===== src/rtl/core_sequencer.sv =====
// Multi-cycle instruction sequencer: fetch/decode/execute/mem/writeback control around an external ROM and decoder.
// dbg_state exposes the FSM state: 0 IDLE, 1 FETCH, 2 DECODE, 3 EXECUTE, 4 MEM, 5 WRITEBACK, 6 HALTED.
module core_sequencer #(
   parameter int PC_W = 8
) (
   input  logic            clk,
   input  logic            rst,
   input  logic            run,
   input  logic            step,
   input  logic [23:0]     rom_rdata,
   input  logic            dec_halt,
   input  logic            dec_is_load,
   input  logic            dec_write_en,
   input  logic            dec_ram_write_en,
   input  logic            dec_pc_overwrite,
   input  logic [7:0]      dec_imm,
   output logic [PC_W-1:0] rom_addr,
   output logic [23:0]     ir,
   output logic            rf_we,
   output logic            ram_we,
   output logic            halted,
   output logic            busy,
   output logic [15:0]     retired,
   output logic [2:0]      dbg_state
);

   typedef enum logic [2:0] {
      S_IDLE      = 3'd0,
      S_FETCH     = 3'd1,
      S_DECODE    = 3'd2,
      S_EXECUTE   = 3'd3,
      S_MEM       = 3'd4,
      S_WRITEBACK = 3'd5,
      S_HALTED    = 3'd6
   } state_t;

   state_t          state_q, state_d;
   logic [PC_W-1:0] pc_q, pc_d;
   logic [23:0]     ir_q, ir_d;
   logic [15:0]     retired_q, retired_d;
   logic [PC_W-1:0] imm_pc;

   // Jump target: the 8-bit immediate fitted to the program counter width.
   generate
      if (PC_W == 8) begin : g_imm_eq
         assign imm_pc = dec_imm;
      end else if (PC_W > 8) begin : g_imm_ext
         assign imm_pc = {{(PC_W-8){1'b0}}, dec_imm};
      end else begin : g_imm_trunc
         assign imm_pc = dec_imm[PC_W-1:0];
      end
   endgenerate

   always_ff @(posedge clk or negedge rst) begin
      if (!rst) begin
         state_q   <= S_IDLE;
         pc_q      <= '0;
         ir_q      <= '0;
         retired_q <= '0;
      end else begin
         state_q   <= state_d;
         pc_q      <= pc_d;
         ir_q      <= ir_d;
         retired_q <= retired_d;
      end
   end

   always_comb begin
      state_d   = state_q;
      pc_d      = pc_q;
      ir_d      = ir_q;
      retired_d = retired_q;
      rf_we     = 1'b0;
      ram_we    = 1'b0;
      case (state_q)
         S_IDLE: begin
            if (run || step) state_d = S_FETCH;
         end
         S_FETCH: state_d = S_DECODE;
         S_DECODE: begin
            ir_d    = rom_rdata;
            state_d = S_EXECUTE;
         end
         S_EXECUTE: begin
            // A HALT retires on entry to HALTED, since it never reaches writeback.
            if (dec_halt) begin
               state_d   = S_HALTED;
               retired_d = retired_q + 16'd1;
            end else if (dec_is_load) begin
               state_d = S_MEM;
            end else begin
               state_d = S_WRITEBACK;
            end
         end
         S_MEM: state_d = S_WRITEBACK;
         S_WRITEBACK: begin
            rf_we     = dec_write_en;
            ram_we    = dec_ram_write_en;
            retired_d = retired_q + 16'd1;
            pc_d      = dec_pc_overwrite ? imm_pc : pc_q + PC_W'(1);
            state_d   = run ? S_FETCH : S_IDLE;
         end
         S_HALTED: state_d = S_HALTED;
         default:  state_d = S_IDLE;
      endcase
   end

   assign rom_addr  = pc_q;
   assign ir        = ir_q;
   assign retired   = retired_q;
   assign halted    = (state_q == S_HALTED);
   assign busy      = (state_q != S_IDLE) && (state_q != S_HALTED);
   assign dbg_state = state_q;

endmodule


===== config.mk =====
export PLATFORM = asap7
export DESIGN_NAME = core_sequencer
export DESIGN_NICKNAME = d
export VERILOG_FILES = /design/src/rtl/core_sequencer.sv
export SDC_FILE = /design/constraint.sdc
export NUM_CORES = 1
export LEC_CHECK = 0
export ABC_AREA = 1
export BUFFER_PORTS_ARGS = -buffer_cell BUFx4_ASAP7_75t_R
export CAP_MARGIN = 20
export CORE_MARGIN = 0.75
export CORE_UTILIZATION = 31
export CORNER = TC
export DETAILED_ROUTE_END_ITERATION = 8
export GPL_TIMING_DRIVEN = 0
export PLACE_DENSITY = 0.54
export SYNTH_ARGS = -nofsm -noshare
export SYNTH_HDL_FRONTEND = slang
export SYNTH_SLANG_ARGS = --single-unit

===== constraint.sdc =====
# times in ps, capacitances in fF
create_clock -name clk -period 468 [get_ports clk]
set_clock_uncertainty 20 [all_clocks]
set_input_delay 117 -clock clk [delete_from_list [all_inputs] [get_ports clk]]
set_output_delay 117 -clock clk [all_outputs]
set_load 5 [all_outputs]

==> results of run 1 <==
==> metrics by stage <==
stage | instances | cell area (µm²)
after global placement | 530 | 55.8
after global routing | 538 | 56.7
after floorplan | 351 | 43.6
final | 538 | 56.7
after detailed placement | 530 | 55.8
after CTS | 538 | 56.7
==> worst max-delay path, cell delays in order, from the launching register on <==
cell	delay (ps)
DFFASRHQNx1	90
INVx4	20
NAND3x2	35
INVx2	33
AND2x2	30
BUFx4	30
==> registers in the layout (all words and copies together), names as in the netlist <==
signal     flops
rom_addr       8
dbg_state      3
retired       16
ir            24
==> per-layer routing <==
| layer | up-vias | GRT usage | part of all wire |
|---|---|---|---|
| M7 | - | 0 | 0 |
| M6 | 0 | 0 | 0 |
| M5 | 0 | 0.0197 | 0.035 |
| M4 | 39 | 0.0254 | 0.092 |
| M3 | 147 | 0.113 | 0.42 |
| M2 | 1546 | 0.154 | 0.45 |
| M1 | 1165 | - | - |
==> power by group through the flow <==
stage	sequential (mW)	clock (mW)	combinational, mW
2_1_floorplan	0.256	0	0.346
3_3_place_gp	0.260	0	0.483
6_report	0.256	0.0735	0.480
4_1_cts	0.257	0.0762	0.486
5_1_grt	0.261	0.0803	0.503
3_5_place_dp	0.261	0	0.485
==> kinds of logic after synthesis <==
| family | count (synthesis) |
|---|---|
| simple gates | 104 |
| buf+inv | 69 |
| compound gates | 64 |
| other cells | 1 |
| flops | 51 |
| xor+xnor | 12 |
==> how the worst max path moves through the flow <==
stage	endpoint	slack, ps	cells after the start
2_1_floorplan	busy	124	3
3_3_place_gp	rf_we	98	5
3_5_place_dp	ram_we	96	5
4_1_cts	ram_we	28	5
5_1_grt	rf_we	16	5
6_report	ram_we	30	5
==> cell type report <==
cell class | instances | area (µm²)
well taps | 84 | 2.45
fillers | 735 | 74.4
plain buffers | 8 | 0.700
clock buffers | 7 | 0.787
flip-flops and latches | 51 | 19.3
clock inverters | 1 | 0.0875
inverters | 61 | 2.84
tie cells | 51 | 2.23
repair buffers | 95 | 9.70
multi-input cells | 180 | 18.5
==> cell usage after synthesis, drive strengths merged <==
cell type	n	area (µm²)
INV	61	2.84
NOR2	55	4.93
DFFASRHQN	51	19.3
AO21	34	2.97
NAND2	27	2.54
XOR2	12	1.95
OAI21	11	1.28
AOI21	10	1.17
AND2	8	0.700
BUF	8	0.700
AND3	5	0.437
NAND3	4	0.773
OA21	4	0.408
NOR3	3	0.481
AO22	2	0.262
AOI22	2	0.292
AND4	1	0.102
OA22	1	0.146
OR3	1	0.0875
TIEHI	1	0.0437
==> out/metrics.yaml, run 1 <==
outcome:
  status: "completed"
synth:
  synthSimpleGateAreaFrac: 0.242
  yosys.area_share.adder: 0
  synth_area_um2: 41.5
  synth-seq-cells: 51
  yosys.area_share.xor_xnor: 0.0471
  synth_compound_area_frac: 0.158
  synth_comb_area_leader: "simple AND/OR/NAND/NOR gates"
  ys.warnings.count: 1
  syn_area_per_cell_um2: 0.138
  synth.distinct_cells: 28
  yosysSeqAreaShare: 0.466
  synthCells: 301
floorplanning:
  floorplan.initialDensity: 0.316
  die_w_um: 13.1
  coreArea_um2: 131
  dieArea_um2: 171
  pin_count: 96
  dieHeight_um: 13.1
  rows: 42
cts:
  clockBufferDepth: 2
  postCtsHoldBufs: 0
  post_cts_resized: 0
  cts_tree: "done"
  htree_levels: 2
  postCtsSetupBuffers: 0
  clk_latency_ps: 59
  clock_sinks: 51
  cts_made_buffers: 5
  cts.root.buffer_cell: "BUFx4"
  clk_pin_slew_ps: 27
pwr:
  ir_drop_v: 0.00253
  power_density_nw_per_um2: 14300
  p_total_mw: 0.810
  p_clk_frac: 0.091
  power_switching_share: 0.452
  power.switching_mw: 0.366
  p_seq_frac: 0.316
  p_int_mw: 0.444
  p_comb_frac: 0.593
  p_leak_nw: 41.3
place:
  preCtsSetupSlack_ps: 95.9
  gp_congestion: 0.509
  io_buffers: 95
  dp_hpwl_um: 648
timing:
  final_hold_viol_count: 0
  maxSlewHeadroom: 0.614
  setup_viol: 0
  fmax_ghz: 2.29
  holdWs_ps: 42.0
  fin_setup_tns_ps: 0
  final.min_clock_period_ps: 438
  worst_slew_pin_slew_ps: 124
  maxSlewViolCount: 0
  grt_setup_unrepaired: "no"
  fin_crit_sh: 0.935
  fin_ws_ps: 30.4
route:
  drt_iter0_markers: 41
  wl_per_cell_um: 1.56
  wl_m4_um: 77
  routed_wl_um: 838
  drt_pass1_iterations: 2
  wl_m2_um: 376
  postRouteAntennaNets: 0
  wl_m3_um: 354
  vias: 2897
  post_drt_via_cell_ratio: 5.38
  route.detailed.drc: 0
setup_path:
  r2r-end: "retired[1]"
  start_kind: "register"
  path_max_fanout: 9
  startpoint: "dbg_state[0]"
  timing.rr.start: "dbg_state[0]"
  ff2ff_setup_slack_ps: 169
  worst_r2r_path_depth: 6
  crit_required_ps: 331
  cp-end-kind: "output pin"
  critical_path_arrival_ps: 301
  worstSetupPathType: "reg2out"
finish:
  finalNetCount: 494
  final_cell_mix: "BUFx4 (100), INVx1 (55), NOR2x1 (53), DFFASRHQNx1 (51), TIEHIx1 (51)"
  final_common_cell: "BUFx4"
  syn2layout_area_growth_pct: 36.7
  drive_above_1_share: 0.322
  utilization: 0.432
  diodes: 0
global_route:
  grt_remaining_overflow: 0
  grt_start_max_net_pins: 52
  first_global_vias: 2857
  track_usage: 0.0633
  grt_pass1_wl_mm: 1.37
hold_path:
  min_path_cells: 1
  min_to: "rom_addr[1]"
  hp-class: "reg2reg"
  hp-start: "rom_addr[1]"
flow_run:
  cap_violations: 0
No activity file was read; power rests on OpenSTA's default activity.
==> run 2, diff against run 1 <==
- RECOVER_POWER: not set -> 50
==> run 2 against run 1 <==
Compared with the run above:
- hold slack hardly changed
- power down 0.60%
- global-route usage unchanged
- clock-buffer cell count is the same
- cell count unchanged
- non-clock buffer count unchanged
==> out/metrics.yaml, run 2 (synthesized netlist as in run 1, its figures left out) <==
cts:
  cts_tree: "done"
  cts_made_buffers: 5  # unchanged
  clock_sinks: 51  # unchanged
  cts.root.buffer_cell: "BUFx4"
  postCtsHoldBufs: 0  # unchanged
  htree_levels: 2  # unchanged
  clk_pin_slew_ps: 27  # about the same
  post_cts_resized: 0  # unchanged
  clockBufferDepth: 2  # unchanged
  clk_latency_ps: 59  # about the same
  postCtsSetupBuffers: 0  # unchanged
flow_run:
  cap_violations: 0  # unchanged
timing:
  fin_crit_sh: 0.923  # -0.0124
  maxSlewHeadroom: 0.293  # -0.321
  worst_slew_pin_slew_ps: 226  # +103 ps
  grt_setup_unrepaired: "no"
  setup_viol: 0  # unchanged
  final_hold_viol_count: 0  # unchanged
  maxSlewViolCount: 0  # unchanged
  fin_ws_ps: 36.1  # +5.78 ps
  holdWs_ps: 42.0  # -0.00150 ps
  fmax_ghz: 2.32  # +1.3%
  fin_setup_tns_ps: 0  # unchanged
  final.min_clock_period_ps: 432  # -5.78 ps
floorplanning:
  coreArea_um2: 131  # unchanged
  floorplan.initialDensity: 0.316  # unchanged
  dieHeight_um: 13.1  # unchanged
  rows: 42  # unchanged
  pin_count: 96  # unchanged
  dieArea_um2: 171  # unchanged
  die_w_um: 13.1  # unchanged
finish:
  final_cell_mix: "BUFx4 (99), INVx1 (56), NOR2x1 (54), DFFASRHQNx1 (51), TIEHIx1 (51)"
  syn2layout_area_growth_pct: 36.2
  largest_reg_flops: 24  # unchanged
  drive_above_1_share: 0.317  # -0.00441
  finalNetCount: 494  # unchanged
  fillers: 733  # -0.27%
  final_common_cell: "BUFx4"
  diodes: 0  # unchanged
route:
  postRouteAntennaNets: 0  # unchanged
  wl_m3_um: 355  # +0.28%
  drt_pass1_iterations: 2  # unchanged
  post_drt_via_cell_ratio: 5.38  # -0.10%
  wl_m2_um: 377  # +0.27%
  route.detailed.drc: 0  # unchanged
  vias: 2894  # -0.10%
  routed_wl_um: 840  # +0.24%
  wl_m4_um: 77  # unchanged
  drt_iter0_markers: 41  # unchanged
  wl_per_cell_um: 1.56  # +0.24%
setup_path:
  worstSetupPathType: "reg2out"
  worst_r2r_path_depth: 5  # -1
  cp-endpoint: "ram_we"
  timing.rr.start: "dbg_state[1]"
  cp-end-kind: "output pin"
  crit_required_ps: 331  # about the same
  start_kind: "register"
  critical_path_arrival_ps: 295  # -6 ps
  path_max_fanout: 9  # unchanged
  r2r-end: "ir[4]"
  startpoint: "dbg_state[0]"
  ff2ff_setup_slack_ps: 147  # -22 ps
pwr:
  power.switching_mw: 0.364  # -0.36%
  p_comb_frac: 0.591  # -0.002
  p_seq_frac: 0.317  # about the same
  p_leak_nw: 40.8  # -1.1%
  ir_drop_v: 0.00253  # about the same
  p_clk_frac: 0.091  # about the same
  power_switching_share: 0.453  # +0.00108
  p_int_mw: 0.441  # -0.80%
  power_density_nw_per_um2: 14300  # -0.22%
hold_path:
  hp-class: "reg2reg"
global_route:
  track_usage: 0.0633  # unchanged
  grt_remaining_overflow: 0  # unchanged
  grt_start_max_net_pins: 52  # unchanged
  first_global_vias: 2857  # unchanged
  grt_pass1_wl_mm: 1.37  # unchanged
outcome:
  status: "completed"
place:
  gp_congestion: 0.509  # unchanged
  preCtsSetupSlack_ps: 95.9  # unchanged
  dp_hpwl_um: 648  # unchanged
  io_buffers: 95  # unchanged
## run 2: power by group through the flow
stage / combinational (mW) / clock, mW / sequential (mW)
global route: 0.499 / 0.0803 / 0.260
detailed placement: 0.485 / 0 / 0.261
floorplan: 0.346 / 0 / 0.256
CTS: 0.486 / 0.0762 / 0.257
global placement: 0.483 / 0 / 0.260
finish: 0.476 / 0.0735 / 0.256
## run 2: final cells by class
type	count	area (µm²)	share of cell area
sequential	51	19.3	0.343
timing repair buffer	95	9.67	0.171
clock buffer	7	0.787	0.0139
buffer	8	0.583	0.0103
tap	84	2.45	0.0434
tie	51	2.23	0.0395
inverter	61	2.83	0.0501
multi-input combinational	180	18.5	0.327
clock inverter	1	0.0875	0.00155
## run 2: through the flow
step | std cells | utilization | power, mW | cell area [µm²]
6_report | 538 | 0.431 | 0.805 | 56.4
5_1_grt | 538 | 0.431 | 0.839 | 56.4
4_1_cts | 538 | 0.432 | 0.819 | 56.7
3_5_place_dp | 530 | 0.426 | 0.746 | 55.8
3_3_place_gp | 530 | 0.426 | 0.743 | 55.8
2_1_floorplan | 351 | - | 0.602 | 43.6
## run 2: worst max-delay path, cell delays in order (launching register included)
cell	delay (ps)
DFFASRHQNx1	87
INVx4	20
NAND3x2	35
INVx2	33
AND2x2	30
BUFx4	30
## run 2: worst min path at each step
stage	start	endpoint	slack (ps)	cells past startpoint
2_1_floorplan	rom_addr[1]	rom_addr[1]	40	1
3_3_place_gp	rom_addr[1]	rom_addr[1]	43	1
3_5_place_dp	rom_addr[1]	rom_addr[1]	44	1
4_1_cts	rom_addr[1]	rom_addr[1]	42	1
5_1_grt	retired[3]	retired[3]	44	1
6_report	rom_addr[1]	rom_addr[1]	42	1
## run 2: routing by layer
metal / global-route usage / part of all wire
M6: 0 / 0
M2: 0.154 / 0.45
M4: 0.0254 / 0.092
M5: 0.0197 / 0.035
M3: 0.113 / 0.42
M7: 0 / 0
==> run 3, diff against run 2 <==
- ABC_CLOCK_PERIOD_IN_PS: not set -> 468
- CTS_BUF_LIST: not set -> BUFx8_ASAP7_75t_R
- GPL_ROUTABILITY_DRIVEN: not set -> 0
==> run 3 against run 2 <==
Compared with the run above:
- sequential cell count unchanged
- design area grew 0.26%
- sequential share of layout area decreased by 0.088 points
- wire length unchanged
- critical path depth is the same
- clock-buffer cell count is 2 lower
- register-to-register slack worse by 12 ps
- critical endpoint unchanged
==> out/metrics.yaml, run 3 (synthesized netlist as in run 1, its figures left out) <==
timing:
  holdWs_ps: 42.8  # +0.802 ps
  fin_setup_tns_ps: 0  # unchanged
  setup_viol: 0  # unchanged
  worst_slew_pin_slew_ps: 226  # -0.204 ps
  maxSlewViolCount: 0  # unchanged
  grt_setup_unrepaired: "no"
  fmax_ghz: 2.30  # -0.76%
  final_hold_viol_count: 0  # unchanged
  fin_crit_sh: 0.930  # +0.00710
  final.min_clock_period_ps: 435  # +3.32 ps
  maxSlewHeadroom: 0.293  # +0.000639
pwr:
  p_leak_nw: 41.0  # +0.47%
  power_switching_share: 0.449  # -0.00396
  power_density_nw_per_um2: 14400  # +0.76%
  ir_drop_v: 0.00259  # +2.4%
  p_int_mw: 0.448  # +1.8%
  p_seq_frac: 0.315  # -0.002
  p_total_mw: 0.813  # +1.0%
  p_comb_frac: 0.584  # -0.007
  power.switching_mw: 0.365  # +0.14%
  p_clk_frac: 0.101  # +0.010
place:
  dp_cells: 530  # unchanged
  io_buffers: 95  # unchanged
  placedInstanceArea_um2: 55.8  # unchanged
  dp_hpwl_um: 648  # unchanged
finish:
  register_area_um2: 19.3  # unchanged
  final_cell_mix: "BUFx4 (94), INVx1 (58), NOR2x1 (53), DFFASRHQNx1 (51), TIEHIx1 (51)"
  finalNetCount: 494  # unchanged
  multi_input_area_um2: 18.5  # unchanged
  fin_cells: 538  # unchanged
  syn2layout_area_growth_pct: 36.5
  fillers: 734  # +0.14%
  diodes: 0  # unchanged
  drive_above_1_share: 0.313  # -0.00441
  fin_area_um2: 56.6  # +0.26%
  final_common_cell: "BUFx4"
  largest_reg_flops: 24  # unchanged
cts:
  cts_tree: "done"
  clockBufferDepth: 2  # unchanged
  cts.root.buffer_cell: "BUFx8"
  postCtsHoldBufs: 0  # unchanged
  postCtsSetupBuffers: 0  # unchanged
  clk_pin_slew_ps: 18  # -9 ps
  post_cts_resized: 0  # unchanged
  clock_sinks: 51  # unchanged
  clk_latency_ps: 50  # -10 ps
  htree_levels: 2  # unchanged
  cts_made_buffers: 5  # unchanged
route:
  vias: 2895  # +0.035%
  wl_m3_um: 356  # +0.28%
  wl_per_cell_um: 1.56  # unchanged
  drt_iter0_markers: 46  # +12%
  drt_pass1_iterations: 2  # unchanged
  wl_m4_um: 75  # -2.6%
  post_drt_via_cell_ratio: 5.38  # about the same
  postRouteAntennaNets: 0  # unchanged
  wl_m2_um: 379  # +0.53%
  routed_wl_um: 840  # unchanged
  route.detailed.drc: 0  # unchanged
setup_path:
  start_kind: "register"
  ff2ff_setup_slack_ps: 136  # -12 ps
  worstSetupPathType: "reg2out"
  cp-end-kind: "output pin"
  path_max_fanout: 9  # unchanged
  worst_r2r_path_depth: 7  # +2
  critical_path_arrival_ps: 298  # +3 ps
  timing.rr.start: "dbg_state[2]"
  crit_required_ps: 331  # about the same
  r2r-end: "retired[1]"
global_route:
  grt_pass1_wl_mm: 1.37  # about the same
  track_usage: 0.0632  # about the same
  grt_remaining_overflow: 0  # unchanged
  grt_start_max_net_pins: 52  # unchanged
  first_global_vias: 2856  # -0.035%
floorplanning:
  coreArea_um2: 131  # unchanged
  rows: 42  # unchanged
  floorplan.initialDensity: 0.316  # unchanged
  dieHeight_um: 13.1  # unchanged
  die_w_um: 13.1  # unchanged
  pin_count: 96  # unchanged
  dieArea_um2: 171  # unchanged
hold_path:
  hp-start: "rom_addr[1]"
  min_path_cells: 1  # unchanged
  min_to: "rom_addr[1]"
  hp-class: "reg2reg"
flow_run:
  cap_violations: 0  # unchanged
outcome:
  status: "completed"
run 3: cell types whose count changed in the layout (fill, tap and decap cells not counted), sizes merged:
cell / change
BUF: -2
INV: +2
run 3: area by class of cell:
type                       count  share of cell area
tie                           51              0.0394
tap                           84              0.0433
clock buffer                   5              0.0155
sequential                    51               0.342
clock inverter                 3             0.00335
timing repair buffer          95               0.171
multi-input combinational    180               0.326
buffer                         8              0.0103
inverter                      61              0.0492
run 3: worst max-delay path by stage:
| stage | startpoint | endpoint | slack [ps] |
|---|---|---|---|
| 5_1_grt | dbg_state[2] | rf_we | 19 |
| 3_3_place_gp | dbg_state[0] | rf_we | 98 |
| 2_1_floorplan | dbg_state[1] | busy | 124 |
| 3_5_place_dp | dbg_state[0] | ram_we | 96 |
| 6_report | dbg_state[2] | ram_we | 33 |
| 4_1_cts | dbg_state[0] | ram_we | 40 |
run 3: critical path: stages, from the launching register on:
cell,delay (ps)
DFFASRHQNx1,71
INVx1,39
NAND3x2,43
INVx2,33
AND2x2,30
BUFx4,30
run 3: per-layer routing:
metal | GRT usage | up-vias | share of wire
M1 | - | 1165 | -
M2 | 0.154 | 1547 | 0.45
M3 | 0.113 | 143 | 0.42
M4 | 0.0247 | 40 | 0.089
M5 | 0.0204 | 0 | 0.036
M6 | 0 | 0 | 0
M7 | 0 | - | 0
run 3: power by group through the flow:
stage	sequential (mW)	combinational [mW]	clock, mW
floorplan	0.256	0.346	0
detailed placement	0.261	0.485	0
CTS	0.258	0.486	0.0848
global route	0.260	0.498	0.0888
global placement	0.260	0.483	0
finish	0.256	0.475	0.0822
run 3: metrics by stage:
step / setup WS (ps) / util
after floorplan: 124 / -
final: 32.8 / 0.432
after CTS: 39.9 / 0.434
after detailed placement: 95.9 / 0.426
after global placement: 98.1 / 0.426
after global routing: 19.3 / 0.432
